--- config.mk ---
export PLATFORM = asap7
export DESIGN_NAME = axi_rd_arbiter
export DESIGN_NICKNAME = d
export VERILOG_FILES = /design/src/rtl/axi_rd_arb_pkg.sv /design/src/rtl/rr_arbiter2.sv /design/src/rtl/axi_rd_arbiter.sv
export SDC_FILE = /design/constraint.sdc
export NUM_CORES = 1
export LEC_CHECK = 0
export ABC_AREA = 0
export ABC_CLOCK_PERIOD_IN_PS = 607
export BUFFER_PORTS_ARGS = -buffer_cell BUFx4_ASAP7_75t_R
export CAP_MARGIN = 20
export CELL_PAD_IN_SITES_DETAIL_PLACEMENT = 2
export CELL_PAD_IN_SITES_GLOBAL_PLACEMENT = 2
export CORE_ASPECT_RATIO = 0.8
export CORE_MARGIN = 1.2
export CORE_UTILIZATION = 29
export CORNER = TC
export DETAILED_ROUTE_END_ITERATION = 6
export GPL_ROUTABILITY_DRIVEN = 0
export HOLD_SLACK_MARGIN = 12.0
export PLACE_DENSITY_LB_ADDON = 0.1
export SYNTH_ARGS = -nofsm -noshare
export SYNTH_HDL_FRONTEND = slang
export SYNTH_HIERARCHICAL = 1
export SYNTH_MINIMUM_KEEP_SIZE = 0
export SYNTH_SLANG_ARGS = --single-unit
export TNS_END_PERCENT = 50
--- constraint.sdc ---
# times in ps, capacitances in fF
create_clock -name ACLK -period 607 [get_ports ACLK]
set_input_delay 121.4 -clock ACLK [delete_from_list [all_inputs] [get_ports ACLK]]
set_output_delay 121.4 -clock ACLK [all_outputs]
set_load 2 [all_outputs]
--- src/rtl/axi_rd_arb_pkg.sv ---
// Shared types and constants for the two-port AXI4 read arbiter.
// The optional stall watchdog is enabled in the top with AXI_RD_ARB_TIMEOUT_EN.
package axi_rd_arb_pkg;

    typedef enum logic [1:0] {
        IDLE = 2'd0,
        ADDR = 2'd1,
        DATA = 2'd2
    } state_t;

    typedef logic req_id_t;

    localparam req_id_t REQ_IFETCH = 1'b0;
    localparam req_id_t REQ_LOAD   = 1'b1;

    localparam logic [1:0] RESP_OKAY   = 2'b00;
    localparam logic [1:0] RESP_SLVERR = 2'b10;

endpackage

--- src/rtl/rr_arbiter2.sv ---
// Two-way round-robin arbiter: bit 0 is the fetch port, bit 1 the load port.
// On a tie, the port that did not win last time gets the grant.
module rr_arbiter2
    import axi_rd_arb_pkg::*;
(
    input  logic [1:0] i_req,
    input  req_id_t    i_last,
    output logic [1:0] o_grant_onehot
);

    always_comb begin
        o_grant_onehot = 2'b00;
        case (i_req)
            2'b01:   o_grant_onehot = 2'b01;
            2'b10:   o_grant_onehot = 2'b10;
            2'b11:   o_grant_onehot = (i_last == REQ_LOAD) ? 2'b01 : 2'b10;
            default: o_grant_onehot = 2'b00;
        endcase
    end

endmodule

--- src/rtl/axi_rd_arbiter.sv ---
// Shares one AXI4 read master between the fetch (I) and load (D) ports, one burst at a time.
// Optional stall watchdog: define AXI_RD_ARB_TIMEOUT_EN; otherwise TIMEOUT is tied low.
module axi_rd_arbiter
    import axi_rd_arb_pkg::*;
#(
    parameter int ADDR_W         = 32,
    parameter int DATA_W         = 32,
    parameter int TIMEOUT_CYCLES = 1024
) (
    input  logic              ACLK,
    input  logic              ARESET,
    input  logic [ADDR_W-1:0] DRAM_BASE,

    input  logic              I_ARVALID,
    output logic              I_ARREADY,
    input  logic [ADDR_W-1:0] I_ARADDR,
    input  logic [7:0]        I_ARLEN,
    output logic              I_RVALID,
    input  logic              I_RREADY,
    output logic [DATA_W-1:0] I_RDATA,
    output logic [1:0]        I_RRESP,
    output logic              I_RLAST,

    input  logic              D_ARVALID,
    output logic              D_ARREADY,
    input  logic [ADDR_W-1:0] D_ARADDR,
    input  logic [7:0]        D_ARLEN,
    output logic              D_RVALID,
    input  logic              D_RREADY,
    output logic [DATA_W-1:0] D_RDATA,
    output logic [1:0]        D_RRESP,
    output logic              D_RLAST,

    output logic              M_ARVALID,
    input  logic              M_ARREADY,
    output logic [ADDR_W-1:0] M_ARADDR,
    output logic [7:0]        M_ARLEN,
    output logic              M_ARID,
    input  logic              M_RVALID,
    output logic              M_RREADY,
    input  logic [DATA_W-1:0] M_RDATA,
    input  logic [1:0]        M_RRESP,
    input  logic              M_RLAST,
    input  logic              M_RID,

    output logic              BUSY,
    output logic              OWNER,
    output logic              TIMEOUT
);

    if (TIMEOUT_CYCLES < 1 || TIMEOUT_CYCLES > 65535) begin : g_badTimeoutCycles
        $error("TIMEOUT_CYCLES must fit the 16-bit stall counter");
    end

    state_t            r_state;
    logic [ADDR_W-1:0] r_araddr;
    logic [7:0]        r_arlen;
    req_id_t           r_arid;
    req_id_t           r_lastGrant;
    req_id_t           r_owner;

    logic              w_isIdle;
    logic              w_inAddr;
    logic              w_inData;
    logic [1:0]        w_req;
    logic [1:0]        w_grant;
    logic              w_accept;
    req_id_t           w_grantId;
    logic [ADDR_W-1:0] w_grantAddr;
    logic [7:0]        w_grantLen;
    logic              w_arHandshake;
    logic              w_rHandshake;
    logic              w_ownerRready;
    logic              w_selI;
    logic              w_selD;

    assign w_isIdle = (r_state == IDLE);
    assign w_inAddr = (r_state == ADDR);
    assign w_inData = (r_state == DATA);

    // Requests are only visible to the arbiter in IDLE, so nobody is accepted mid-burst.
    assign w_req = w_isIdle ? {D_ARVALID, I_ARVALID} : 2'b00;

    rr_arbiter2 u_rrArbiter (
        .i_req          (w_req),
        .i_last         (r_lastGrant),
        .o_grant_onehot (w_grant)
    );

    assign w_accept    = |w_grant;
    assign w_grantId   = w_grant[1] ? REQ_LOAD : REQ_IFETCH;
    assign w_grantAddr = (w_grantId == REQ_LOAD) ? D_ARADDR : I_ARADDR;
    assign w_grantLen  = (w_grantId == REQ_LOAD) ? D_ARLEN  : I_ARLEN;

    assign I_ARREADY = w_grant[0];
    assign D_ARREADY = w_grant[1];

    assign w_arHandshake = w_inAddr & M_ARREADY;
    assign w_ownerRready = (r_owner == REQ_LOAD) ? D_RREADY : I_RREADY;
    assign w_rHandshake  = w_inData & M_RVALID & w_ownerRready;

    always_ff @(posedge ACLK or posedge ARESET) begin
        if (ARESET) begin
            r_state     <= IDLE;
            r_araddr    <= '0;
            r_arlen     <= '0;
            r_arid      <= REQ_IFETCH;
            r_lastGrant <= REQ_LOAD;
            r_owner     <= REQ_IFETCH;
        end else begin
            case (r_state)
                IDLE: begin
                    if (w_accept) begin
                        // The base is sampled at the grant; a carry out of the sum is dropped.
                        r_araddr    <= DRAM_BASE + w_grantAddr;
                        r_arlen     <= w_grantLen;
                        r_arid      <= w_grantId;
                        r_lastGrant <= w_grantId;
                        r_owner     <= w_grantId;
                        r_state     <= ADDR;
                    end
                end
                ADDR: begin
                    if (w_arHandshake) begin
                        r_state <= DATA;
                    end
                end
                DATA: begin
                    if (w_rHandshake && M_RLAST) begin
                        r_state <= IDLE;
                    end
                end
                default: r_state <= IDLE;
            endcase
        end
    end

    assign M_ARVALID = w_inAddr;
    assign M_ARADDR  = r_araddr;
    assign M_ARLEN   = r_arlen;
    assign M_ARID    = r_arid;
    assign M_RREADY  = w_inData & w_ownerRready;

    // The R channel reaches only the owner; the other port sees an idle, zeroed channel.
    assign w_selI = w_inData & (r_owner == REQ_IFETCH);
    assign w_selD = w_inData & (r_owner == REQ_LOAD);

    assign I_RVALID = w_selI & M_RVALID;
    assign I_RDATA  = w_selI ? M_RDATA : '0;
    assign I_RRESP  = w_selI ? M_RRESP : RESP_OKAY;
    assign I_RLAST  = w_selI & M_RLAST;

    assign D_RVALID = w_selD & M_RVALID;
    assign D_RDATA  = w_selD ? M_RDATA : '0;
    assign D_RRESP  = w_selD ? M_RRESP : RESP_OKAY;
    assign D_RLAST  = w_selD & M_RLAST;

    assign BUSY  = ~w_isIdle;
    assign OWNER = r_owner;

`ifdef AXI_RD_ARB_TIMEOUT_EN
    localparam logic [15:0] TIMEOUT_LIMIT = 16'(TIMEOUT_CYCLES);

    logic [15:0] r_stallCnt;
    logic        r_timeout;

    // Counts cycles without channel progress; the flag only reports, it never alters the FSM.
    always_ff @(posedge ACLK or posedge ARESET) begin
        if (ARESET) begin
            r_stallCnt <= '0;
            r_timeout  <= 1'b0;
        end else if (w_isIdle || w_arHandshake || w_rHandshake) begin
            r_stallCnt <= '0;
        end else if (r_stallCnt != 16'hFFFF) begin
            r_stallCnt <= r_stallCnt + 16'd1;
            if (r_stallCnt + 16'd1 == TIMEOUT_LIMIT) begin
                r_timeout <= 1'b1;
            end
        end
    end

    assign TIMEOUT = r_timeout;
`else
    assign TIMEOUT = 1'b0;
`endif

    a_ridMatch : assert property (@(posedge ACLK) disable iff (ARESET)
        (w_inData && M_RVALID) |-> (M_RID == r_arid));

    a_arStable : assert property (@(posedge ACLK) disable iff (ARESET)
        (w_inAddr && !M_ARREADY) |=> ($stable(M_ARADDR) && $stable(M_ARLEN) && $stable(M_ARID)));

    a_grantOnehot : assert property (@(posedge ACLK) disable iff (ARESET)
        $onehot0(w_grant));

endmodule
==> impl_metrics.py, run 1 <==
metrics = {
    "logic_synthesis": {
        "synth_cells": 660,
        "synth_top_cell_area_share_pct": 21.56,
        "avgSynthCellArea_um2": 0.1172,
        "yosysWarnings": 33,
        "synthTopCellsByArea": "DFFASRHQNx1 (22%), AND2x2 (21%), AO21x1 (10%)",
        "ys_types": 41,
        "ys_seq_elements": 44,
        "synth_top_area_cell": "DFFASRHQNx1",
        "ys_seq_area_share_pct": 21.56,
        "synth.cell_area_um2": 77.36,
    },
    "clock_tree": {
        "clockBufferDepth": 2,
        "h-tree-depth": 2,
        "numCtsBuffers": 5,
        "clkSlewWorstSetupHoldPaths_ps": 28,
        "cts.sinks": 44,
        "insertion_delay_ps": 59,
        "cts_tree": "built",
        "holdBufCountCts": 0,
        "cts_resized": 0,
        "post-cts-setup-buffers": 0,
        "clockRootBuffer": "BUFx4",
    },
    "grt": {
        "grt_pass1_wl_mm": 3.998,
        "grt-ovfl-total": 0,
        "grt_pass1_vias": 7108,
        "grt.total_usage_pct": 8.862,
        "grt_max_degree": 45,
    },
    "power": {
        "finalPower_mw": 0.9986,
        "leakage_nw": 102.2,
        "pwr_density_cell_nw_per_um2": 9133,
        "peakVddDrop_v": 0.001696,
    },
    "drt": {
        "drc_errors": 0,
        "dr.first_iter.drc_count": 57,
        "vias": 6999,
        "dr.pass1.iters": 4,
        "drt-wirelength-per-cell_um": 2.445,
        "viasPerCell": 6.547,
        "ant_nets": 0,
        "route.m3.wl_mm": 1.118,
        "maxUsedRoutingLayer": "M5",
        "dr_wl_m4_um": 232,
        "wl_m2_mm": 1.161,
        "drt-total-wl_mm": 2.614,
    },
    "worst_setup_path": {
        "startpoint_type": "register",
        "crit_top_cell": "AO21x1",
        "rr_worst_depth": 14,
        "cp.arrival_ps": 566,
        "crit_chain": "AND3x1 -> INVx2 -> AOI21x1 -> INVx2 -> AO21x1 -> NAND2x1 -> FAx1 -> MAJx2 -> MAJx2 -> AO21x1 -> AO21x1 -> AO21x1 -> NAND3x1 -> AND3x1",
        "worst-path-buf-inv": 2,
        "crit_path_max_fanout": 9,
        "r2r_end": "M_ARADDR[26]",
        "r2r_slack_ps": 84,
        "r2r-start": "r_state[0]",
        "cp-end-kind": "register",
        "worstPathRequired_ps": 650,
        "critPathKind": "register to register",
        "cpPeakStageDelay_ps": 88,
        "critical_path.top_delay_family": "compound AO/OA/AOI/OAI gates",
        "cp_slowest_cell": "DFFASRHQNx1",
    },
    "sta": {
        "fmax_mhz": 1914,
        "rsz0062_at_grt": "false",
        "hold_violations": 0,
        "holdWs_ps": 56.84,
        "maxSlewHeadroom_pct": 25.49,
        "fin_crit_sh_pct": 86.08,
        "setup_tns_ps": 0,
        "fin_crit_ps": 522.5,
        "tightest_slew_ps": 238.4,
        "fin_skew_ps": 3.479,
        "finalWorstSetupSlack_ps": 84.48,
        "finalSetupViolations": 0,
        "finalMaxSlewViolations": 0,
    },
    "job": {
        "max_cap_viol_count": 0,
    },
    "hold_path": {
        "hold_depth": 1,
        "min_to": "M_ARLEN[2]",
        "worstHoldStart": "M_ARLEN[2]",
        "hp-class": "register to register",
    },
    "placement": {
        "hpwl_mm": 2.336,
        "pre_cts_slack_ps": 30.62,
        "io_buffers": 273,
    },
    "die": {
        "fp.dieH_um": 17.01,
        "core_area_um2": 260.4,
        "io_pins": 276,
        "die_x_um": 20.66,
        "rows": 53,
        "die_area_um2": 351.4,
        "initial_utilization_pct": 29.71,
    },
    "final_layout": {
        "nets": 1119,
        "drive_above_1_share_pct": 63.24,
        "fillers": 1753,
        "syn2layout_area_growth_pct": 41.35,
        "antenna_cells": 0,
    },
    "status": {
        "status": "finished clean",
    },
}
stage by stage:
step,area [um^2],instances,util (%)
finish,109.4,1069,41.99
global route,109.4,1069,41.99
CTS,109.4,1069,41.99
detailed placement,108.6,1061,41.69
global placement,108.6,1061,41.69
floorplan,79.24,703,-
cell type report:
cell class	instances	area [um^2]	share of cell area [%]
Clock buffer	5	0.5103	0.4667
Tie cell	45	1.968	1.800
Timing Repair Buffer	281	28.68	26.23
Inverter	62	2.756	2.520
Sequential cell	44	16.68	15.25
Tap cell	106	3.091	2.827
Multi-Input combinational cell	523	55.39	50.65
Clock inverter	3	0.2770	0.2533
flip-flops by register name, summed over array words and instances, names as in the netlist:
register	flops
M_ARADDR	32
M_ARLEN	8
r_state	2
M_ARID	1
r_lastGrant	1
cells by family after synthesis:
group           synth area share, %
other cells                  0.1131
buf+inv                       6.728
xor+xnor                      10.57
compound gates                24.58
flops                         21.56
simple gates                  31.94
fa+ha+maj                     4.504
metal layers:
metal / global-route usage, % / up-vias
M4: 3.960 / 116
M5: 1.982 / 0
M7: 0 / -
M2: 20.55 / 3721
M6: 0 / 0
M1: - / 2766
M3: 16.76 / 396
synthesized netlist by cell type (all sizes together):
master and number:
AOI221 3, AO21 92, INV 62, OR5 2, OAI21 4, NAND3 3, OR4 5, OA22 1
AND2 193, OA21 8, AOI22 1, AO211 6, OR3 5, BUF 29, AO32 4, XNOR2 7
DFFASRHQN 44, AO31 3, OR2 7, FA 1, XOR2 44, TIEHI 1, NOR2 4, AO22 6
AOI211 4, TIELO 1, MAJ 25, AOI21 16, OA211 19, AO221 4, AND4 9, NAND2 24
AND3 23
placed cells by master (no fill, tap or decap), drive strengths merged, types with 3 or more instances in the layout:
master,Yosys,final
BUF,29,286
AND2,193,193
AO21,92,92
INV,62,65
DFFASRHQN,44,44
TIEHI,1,44
XOR2,44,44
MAJ,25,25
NAND2,24,24
AND3,23,23
OA211,19,19
AOI21,16,16
AND4,9,9
OA21,8,8
OR2,7,7
XNOR2,7,7
AO211,6,6
AO22,6,6
OR3,5,5
OR4,5,5
OAI21,4,4
AO32,4,4
NOR2,4,4
AO221,4,4
AOI211,4,4
AO31,3,3
NAND3,3,3
AOI221,3,3
where the power goes:
part	internal [mW]	total (mW)	switching (mW)
combinational	0.415	0.777	0.362
clock	0.0178	0.0495	0.0317
sequential	0.150	0.173	0.0222
worst max-delay path by stage:
stage | startpoint | to | cells past startpoint
after CTS | r_state[0] | M_ARADDR[26] | 14
final | r_state[0] | M_ARADDR[26] | 14
after global placement | D_ARVALID | M_ARADDR[18] | 15
after global routing | r_state[0] | M_ARADDR[28] | 13
after detailed placement | D_ARVALID | M_ARADDR[18] | 15
after floorplan | I_ARVALID | M_ARADDR[18] | 15
Note: power is estimated with default switching activity, not from simulation.
==> run 2: changes to the inputs <==
Settings changed: CORE_UTILIZATION 29 to 30, SLEW_MARGIN set to 20, SYNTH_HIERARCHICAL 1 to not set, SYNTH_MINIMUM_KEEP_SIZE 0 to not set.
==> run 2 against run 1 <==
Effect of this change:
- critical endpoint unchanged
- combinational power shrank 3.9%
- critical path depth unchanged
- sequential share of layout area down 1.2 points
- die area increased by 6.7%
- via count rose by 17%
- non-clock buffer count is 2 higher
- clock power increased by 15%
- power shrank 2.2%
==> impl_metrics.py, run 2 <==
metrics = {
    "sta": {
        "setup_tns_ps": 0,
        "finalWorstSetupSlack_ps": 80.18,
        "tightest_slew_ps": 222.2,
        "fmax_mhz": 1898,
        "hold_violations": 0,
        "rsz0062_at_grt": "false",
        "fin_skew_ps": 2.703,
        "fin_crit_ps": 526.8,
        "fin_crit_sh_pct": 86.79,
        "maxSlewHeadroom_pct": 30.55,
        "finalSetupViolations": 0,
        "finalMaxSlewViolations": 0,
    },
    "worst_setup_path": {
        "cp-end-kind": "register",
        "crit_path_max_fanout": 38,
        "critPathKind": "register to register",
        "r2r_slack_ps": 80,
        "critical_path.top_delay_family": "compound AO/OA/AOI/OAI gates",
        "crit_chain": "AND2x4 -> INVx4 -> AO211x2 -> BUFx10 -> AND3x1 -> NOR2x1 -> FAx1 -> MAJx2 -> AO21x1 -> AO32x1 -> AO21x2 -> AND4x1 -> OR3x1 -> AO31x2",
        "r2r-start": "r_state[0]",
        "cpPeakStageDelay_ps": 83,
        "cp_slowest_cell": "DFFASRHQNx1",
        "cp.arrival_ps": 572,
        "startpoint_type": "register",
        "r2r_end": "M_ARADDR[26]",
        "worstPathRequired_ps": 652,
        "rr_worst_depth": 14,
        "worst-path-buf-inv": 2,
    },
    "die": {
        "rows": 55,
        "io_pins": 276,
        "fp.dieH_um": 17.56,
        "initial_utilization_pct": 30.72,
        "die_x_um": 21.35,
        "die_area_um2": 375.0,
        "core_area_um2": 280.7,
    },
    "drt": {
        "wl_m2_mm": 1.334,
        "dr.first_iter.drc_count": 89,
        "route.m3.wl_mm": 1.193,
        "drt-total-wl_mm": 2.976,
        "viasPerCell": 6.981,
        "ant_nets": 0,
        "vias": 8168,
        "maxUsedRoutingLayer": "M5",
        "dr_wl_m4_um": 307,
        "drc_errors": 0,
        "drt-wirelength-per-cell_um": 2.544,
        "dr.pass1.iters": 4,
    },
    "logic_synthesis": {
        "async_flop_share_pct": 100.0,
        "ys_types": 43,
        "synth_top_area_cell": "DFFASRHQNx1",
        "synth_top_cell_area_share_pct": 19.34,
        "ys_seq_area_share_pct": 19.34,
        "synthFlopType": "DFFASRHQNx1",
        "synth.cell_area_um2": 86.23,
        "yosysMostFrequentCell": "AND2x2",
        "synthTopCellsByArea": "DFFASRHQNx1 (19%), AND2x2 (19%), AO21x1 (8.6%)",
        "synth_cells": 759,
        "yosysWarnings": 1,
        "ys_seq_elements": 44,
        "avgSynthCellArea_um2": 0.1136,
        "yosys-top-cells-count": "AND2x2 (185), AO21x1 (85), INVx1 (64)",
    },
    "clock_tree": {
        "insertion_delay_ps": 58,
        "h-tree-depth": 2,
        "clkSlewWorstSetupHoldPaths_ps": 31,
        "post-cts-setup-buffers": 0,
        "cts_tree": "built",
        "numCtsBuffers": 5,
        "cts_resized": 0,
        "cts.sinks": 44,
        "clockBufferDepth": 2,
        "holdBufCountCts": 0,
        "clockRootBuffer": "BUFx4",
    },
    "placement": {
        "io_buffers": 273,
        "pre_cts_slack_ps": 34.42,
        "hpwl_mm": 2.566,
    },
    "status": {
        "status": "finished clean",
    },
    "grt": {
        "grt_pass1_wl_mm": 4.435,
        "grt-ovfl-total": 0,
        "grt.total_usage_pct": 9.285,
        "grt_max_degree": 45,
        "grt_pass1_vias": 7720,
    },
    "final_layout": {
        "mostFrequentLayoutCell": "BUFx4",
        "largest_reg_flops": 32,
        "syn2layout_area_growth_pct": 37.45,
        "antenna_cells": 0,
        "fillers": 1939,
        "nets": 1216,
        "drive_above_1_share_pct": 56.51,
        "final_cell_mix": "BUFx4 (278), AND2x2 (185), AO21x1 (84)",
    },
    "hold_path": {
        "hp-class": "register to register",
        "min_to": "M_ARLEN[6]",
        "hold_depth": 1,
        "worstHoldStart": "M_ARLEN[6]",
    },
    "power": {
        "leakage_nw": 109.5,
        "peakVddDrop_v": 0.002190,
        "pwr_density_cell_nw_per_um2": 8243,
    },
    "job": {
        "max_cap_viol_count": 0,
    },
}
run 2: how the worst max path moves through the flow:
stage               start           end  slack [ps]  cells after the start
6_report       r_state[0]  M_ARADDR[26]          80                     14
5_1_grt        r_state[0]  M_ARADDR[26]          54                     14
4_1_cts        r_state[0]  M_ARADDR[26]          78                     14
3_5_place_dp    D_ARVALID  M_ARADDR[26]          34                     14
3_3_place_gp    D_ARVALID  M_ARADDR[26]          36                     14
2_1_floorplan   D_ARVALID  M_ARADDR[22]         103                     14
run 2: logic make-up (layout without fill, tap and decap cells):
group	after synthesis	in the layout	synth area share [%]
xor gates and xnor gates	22	22	4.092
and+or+nand+nor	383	383	42.27
other	2	45	0.1015
AOI/OAI and AO/OA	183	183	23.25
buffers and inverters	99	357	6.899
adders and majority gates	26	26	4.041
DFF	44	44	19.34
run 2: area by class of cell:
type | instances | area, um^2 | area share [%]
sequential | 44 | 16.68 | 14.07
multi-input combinational | 614 | 63.53 | 53.60
inverter | 66 | 2.989 | 2.522
tap | 110 | 3.208 | 2.706
timing repair buffer | 283 | 29.03 | 24.49
clock inverter | 2 | 0.4082 | 0.3444
clock buffer | 6 | 0.7144 | 0.6028
tie | 45 | 1.968 | 1.661
run 2: routing by layer:
| layer | up-vias | global-route usage [%] |
|---|---|---|
| M1 | 3178 | - |
| M2 | 4396 | 23.40 |
| M3 | 451 | 16.47 |
| M4 | 143 | 3.476 |
| M5 | 0 | 2.110 |
| M6 | 0 | 0 |
| M7 | - | 0 |
run 2: power breakdown:
part           internal [mW]  switching [mW]  leakage [nW]  total [mW]
sequential             0.151          0.0221          7.89       0.173
combinational          0.390           0.356           100       0.747
clock                 0.0239          0.0328          1.15      0.0568
run 2: worst register-to-register path, delay by kind of cell, from the launching register on:
kind	cells	stage delay, ps
AO/OA/AOI/OAI	5	158
adder cells (fa/ha/maj)	2	72
buffers and inverters	2	39
flip-flops	1	83
AND/OR/NAND/NOR	5	162
run 2: stage by stage:
step	power, mW	instance area (um^2)	util (%)	hold WS [ps]	std cells
2_1_floorplan	0.7239	88.11	-	56.03	802
3_3_place_gp	0.9276	117.4	41.83	57.36	1162
3_5_place_dp	0.9330	117.4	41.83	58.33	1162
4_1_cts	0.9886	118.5	42.23	56.89	1170
5_1_grt	1.025	118.5	42.23	57.71	1170
6_report	0.9770	118.5	42.23	56.71	1170
==> run 3: changes to the inputs <==
Settings changed: ABC_CLOCK_PERIOD_IN_PS 607 to 530, CORE_ASPECT_RATIO 0.8 to 1.4, PLACE_DENSITY set to 0.86, PLACE_DENSITY_LB_ADDON 0.1 to not set.
Clock period 607 ps to 530 ps, I/O delays scaled along.
==> run 3 against run 2 <==
Effect of this change:
- critical path type unchanged
- via count rose by 0.67%
- combinational power rose by 22%
- critical path depth did not move
- largest power group unchanged
==> impl_metrics.py, run 3 (synthesis gave the netlist of run 2 again) <==
metrics = {
    "status": {
        "status": "finished clean",
    },
    "final_layout": {
        "drive_above_1_share_pct": 59.24,
        "seqCellArea_um2": 16.68,
        "largest_reg_flops": 32,
        "design_area_um2": 125.8,
        "mostFrequentLayoutCell": "BUFx4",
        "syn2layout_area_growth_pct": 45.86,
        "fillers": 2005,
        "nets": 1288,
        "multi_input_area_um2": 63.53,
        "antenna_cells": 0,
        "final_cell_mix": "BUFx4 (278), AND2x2 (185), AO21x1 (84)",
    },
    "hold_path": {
        "hold_depth": 1,
        "hp-class": "register to register",
        "min_to": "M_ARLEN[7]",
        "worstHoldStart": "M_ARLEN[7]",
    },
    "placement": {
        "io_buffers": 273,
        "placed_cell_area_um2": 125.0,
        "hpwl_mm": 2.665,
        "pre_cts_slack_ps": -3.891,
    },
    "clock_tree": {
        "clockRootBuffer": "BUFx4",
        "clkSlewWorstSetupHoldPaths_ps": 24,
        "clockBufferDepth": 2,
        "insertion_delay_ps": 56,
        "cts.sinks": 44,
        "h-tree-depth": 2,
        "cts_tree": "built",
        "holdBufCountCts": 0,
        "post-cts-setup-buffers": 0,
        "numCtsBuffers": 5,
        "cts_resized": 0,
    },
    "job": {
        "max_cap_viol_count": 0,
    },
    "worst_setup_path": {
        "critPathKind": "register to register",
        "cp-end-kind": "register",
        "r2r-start": "r_state[1]",
        "r2r_end": "M_ARADDR[22]",
        "cp.arrival_ps": 547,
        "rr_worst_depth": 14,
        "crit_path_max_fanout": 11,
        "r2r_slack_ps": 37,
        "cp-startpoint": "r_state[1]",
        "worstPathRequired_ps": 584,
        "startpoint_type": "register",
    },
    "power": {
        "peakVddDrop_v": 0.002819,
        "switching_power_mw": 0.4773,
        "seqPwrFrac_pct": 16.9,
        "finalPower_mw": 1.170,
        "pwr-share-clk_pct": 5.0,
        "pwr_density_cell_nw_per_um2": 9304,
        "leakage_nw": 119.4,
        "switching_share_pct": 40.79,
        "power_frac_comb_pct": 78.1,
        "intPower_mw": 0.6927,
    },
    "grt": {
        "grt_pass1_vias": 8433,
        "grt-ovfl-total": 0,
        "grt_pass1_wl_mm": 4.508,
        "grt.total_usage_pct": 9.323,
        "grt_max_degree": 44,
    },
    "sta": {
        "finalMaxSlewViolations": 0,
        "hold_violations": 0,
        "fin_skew_ps": 1.884,
        "finalSetupViolations": 0,
        "fmax_mhz": 2029,
        "maxSlewHeadroom_pct": 43.68,
        "tightest_slew_ps": 180.2,
        "rsz0062_at_grt": "false",
        "finalWorstSetupSlack_ps": 37.15,
        "fin_crit_ps": 492.9,
        "fin_crit_sh_pct": 92.99,
    },
    "die": {
        "die_area_um2": 375.7,
        "die_x_um": 16.73,
        "io_pins": 276,
        "initial_utilization_pct": 30.69,
        "rows": 73,
        "fp.dieH_um": 22.46,
        "core_area_um2": 281.0,
    },
    "drt": {
        "dr.pass1.iters": 4,
        "vias": 8223,
        "drt-total-wl_mm": 2.980,
        "viasPerCell": 6.439,
        "ant_nets": 0,
        "dr.first_iter.drc_count": 93,
        "drc_errors": 0,
        "drt-wirelength-per-cell_um": 2.334,
    },
}
==> run 3: worst max-delay path by stage <==
| stage | slack (ps) | end |
|---|---|---|
| after global routing | 18 | M_ARADDR[18] |
| after global placement | 1 | M_ARADDR[22] |
| after floorplan | 41 | M_ARADDR[22] |
| final | 37 | M_ARADDR[22] |
| after detailed placement | -4 | M_ARADDR[18] |
| after CTS | 34 | M_ARADDR[18] |
==> run 3: final cells by class <==
| type | count | area share (%) |
|---|---|---|
| flip-flops and latches | 44 | 13.26 |
| inverters | 66 | 2.377 |
| clock buffers | 7 | 0.6260 |
| repair buffers | 355 | 28.27 |
| multi-input cells | 614 | 50.51 |
| well taps | 146 | 3.385 |
| tie cells | 45 | 1.565 |
==> run 3: per-layer routing <==
metal | global-route usage [%] | vias to the layer above | wire (um)
M1 | - | 3321 | -
M2 | 18.04 | 4432 | 1062
M3 | 21.50 | 377 | 1560
M4 | 2.873 | 93 | 254
M5 | 2.312 | 0 | 102
M6 | 0 | 0 | 0
M7 | 0 | - | 0
==> run 3: worst max-delay path, stage by stage, from the launching register on <==
cell and delay [ps]:
DFFASRHQNx1 76, AND2x4 31, INVx4 8, AO211x2 29, INVx4 19, AND2x4 26, NOR2x1 16, FAx1 28
MAJx2 38, AO21x1 24, AO32x1 44, AO21x2 41, AND3x1 24, OR4x1 38, OA211x2 38
==> run 3: power groups by stage <==
stage	Combinational [mW]	Clock, mW	Sequential, mW
6_report	0.914	0.0585	0.198
4_1_cts	0.923	0.0606	0.199
5_1_grt	0.957	0.0636	0.202
3_5_place_dp	0.921	0	0.202
2_1_floorplan	0.630	0	0.199
3_3_place_gp	0.909	0	0.201
==> run 3: stage by stage <==
step	setup TNS, ps	util, %	instances	hold slack [ps]
detailed placement	-11.07	44.48	1270	58.23
floorplan	0	-	802	56.03
finish	0	44.76	1277	56.79
global placement	0	44.48	1270	57.51
global route	0	44.76	1277	59.72
CTS	0	44.76	1277	57.26
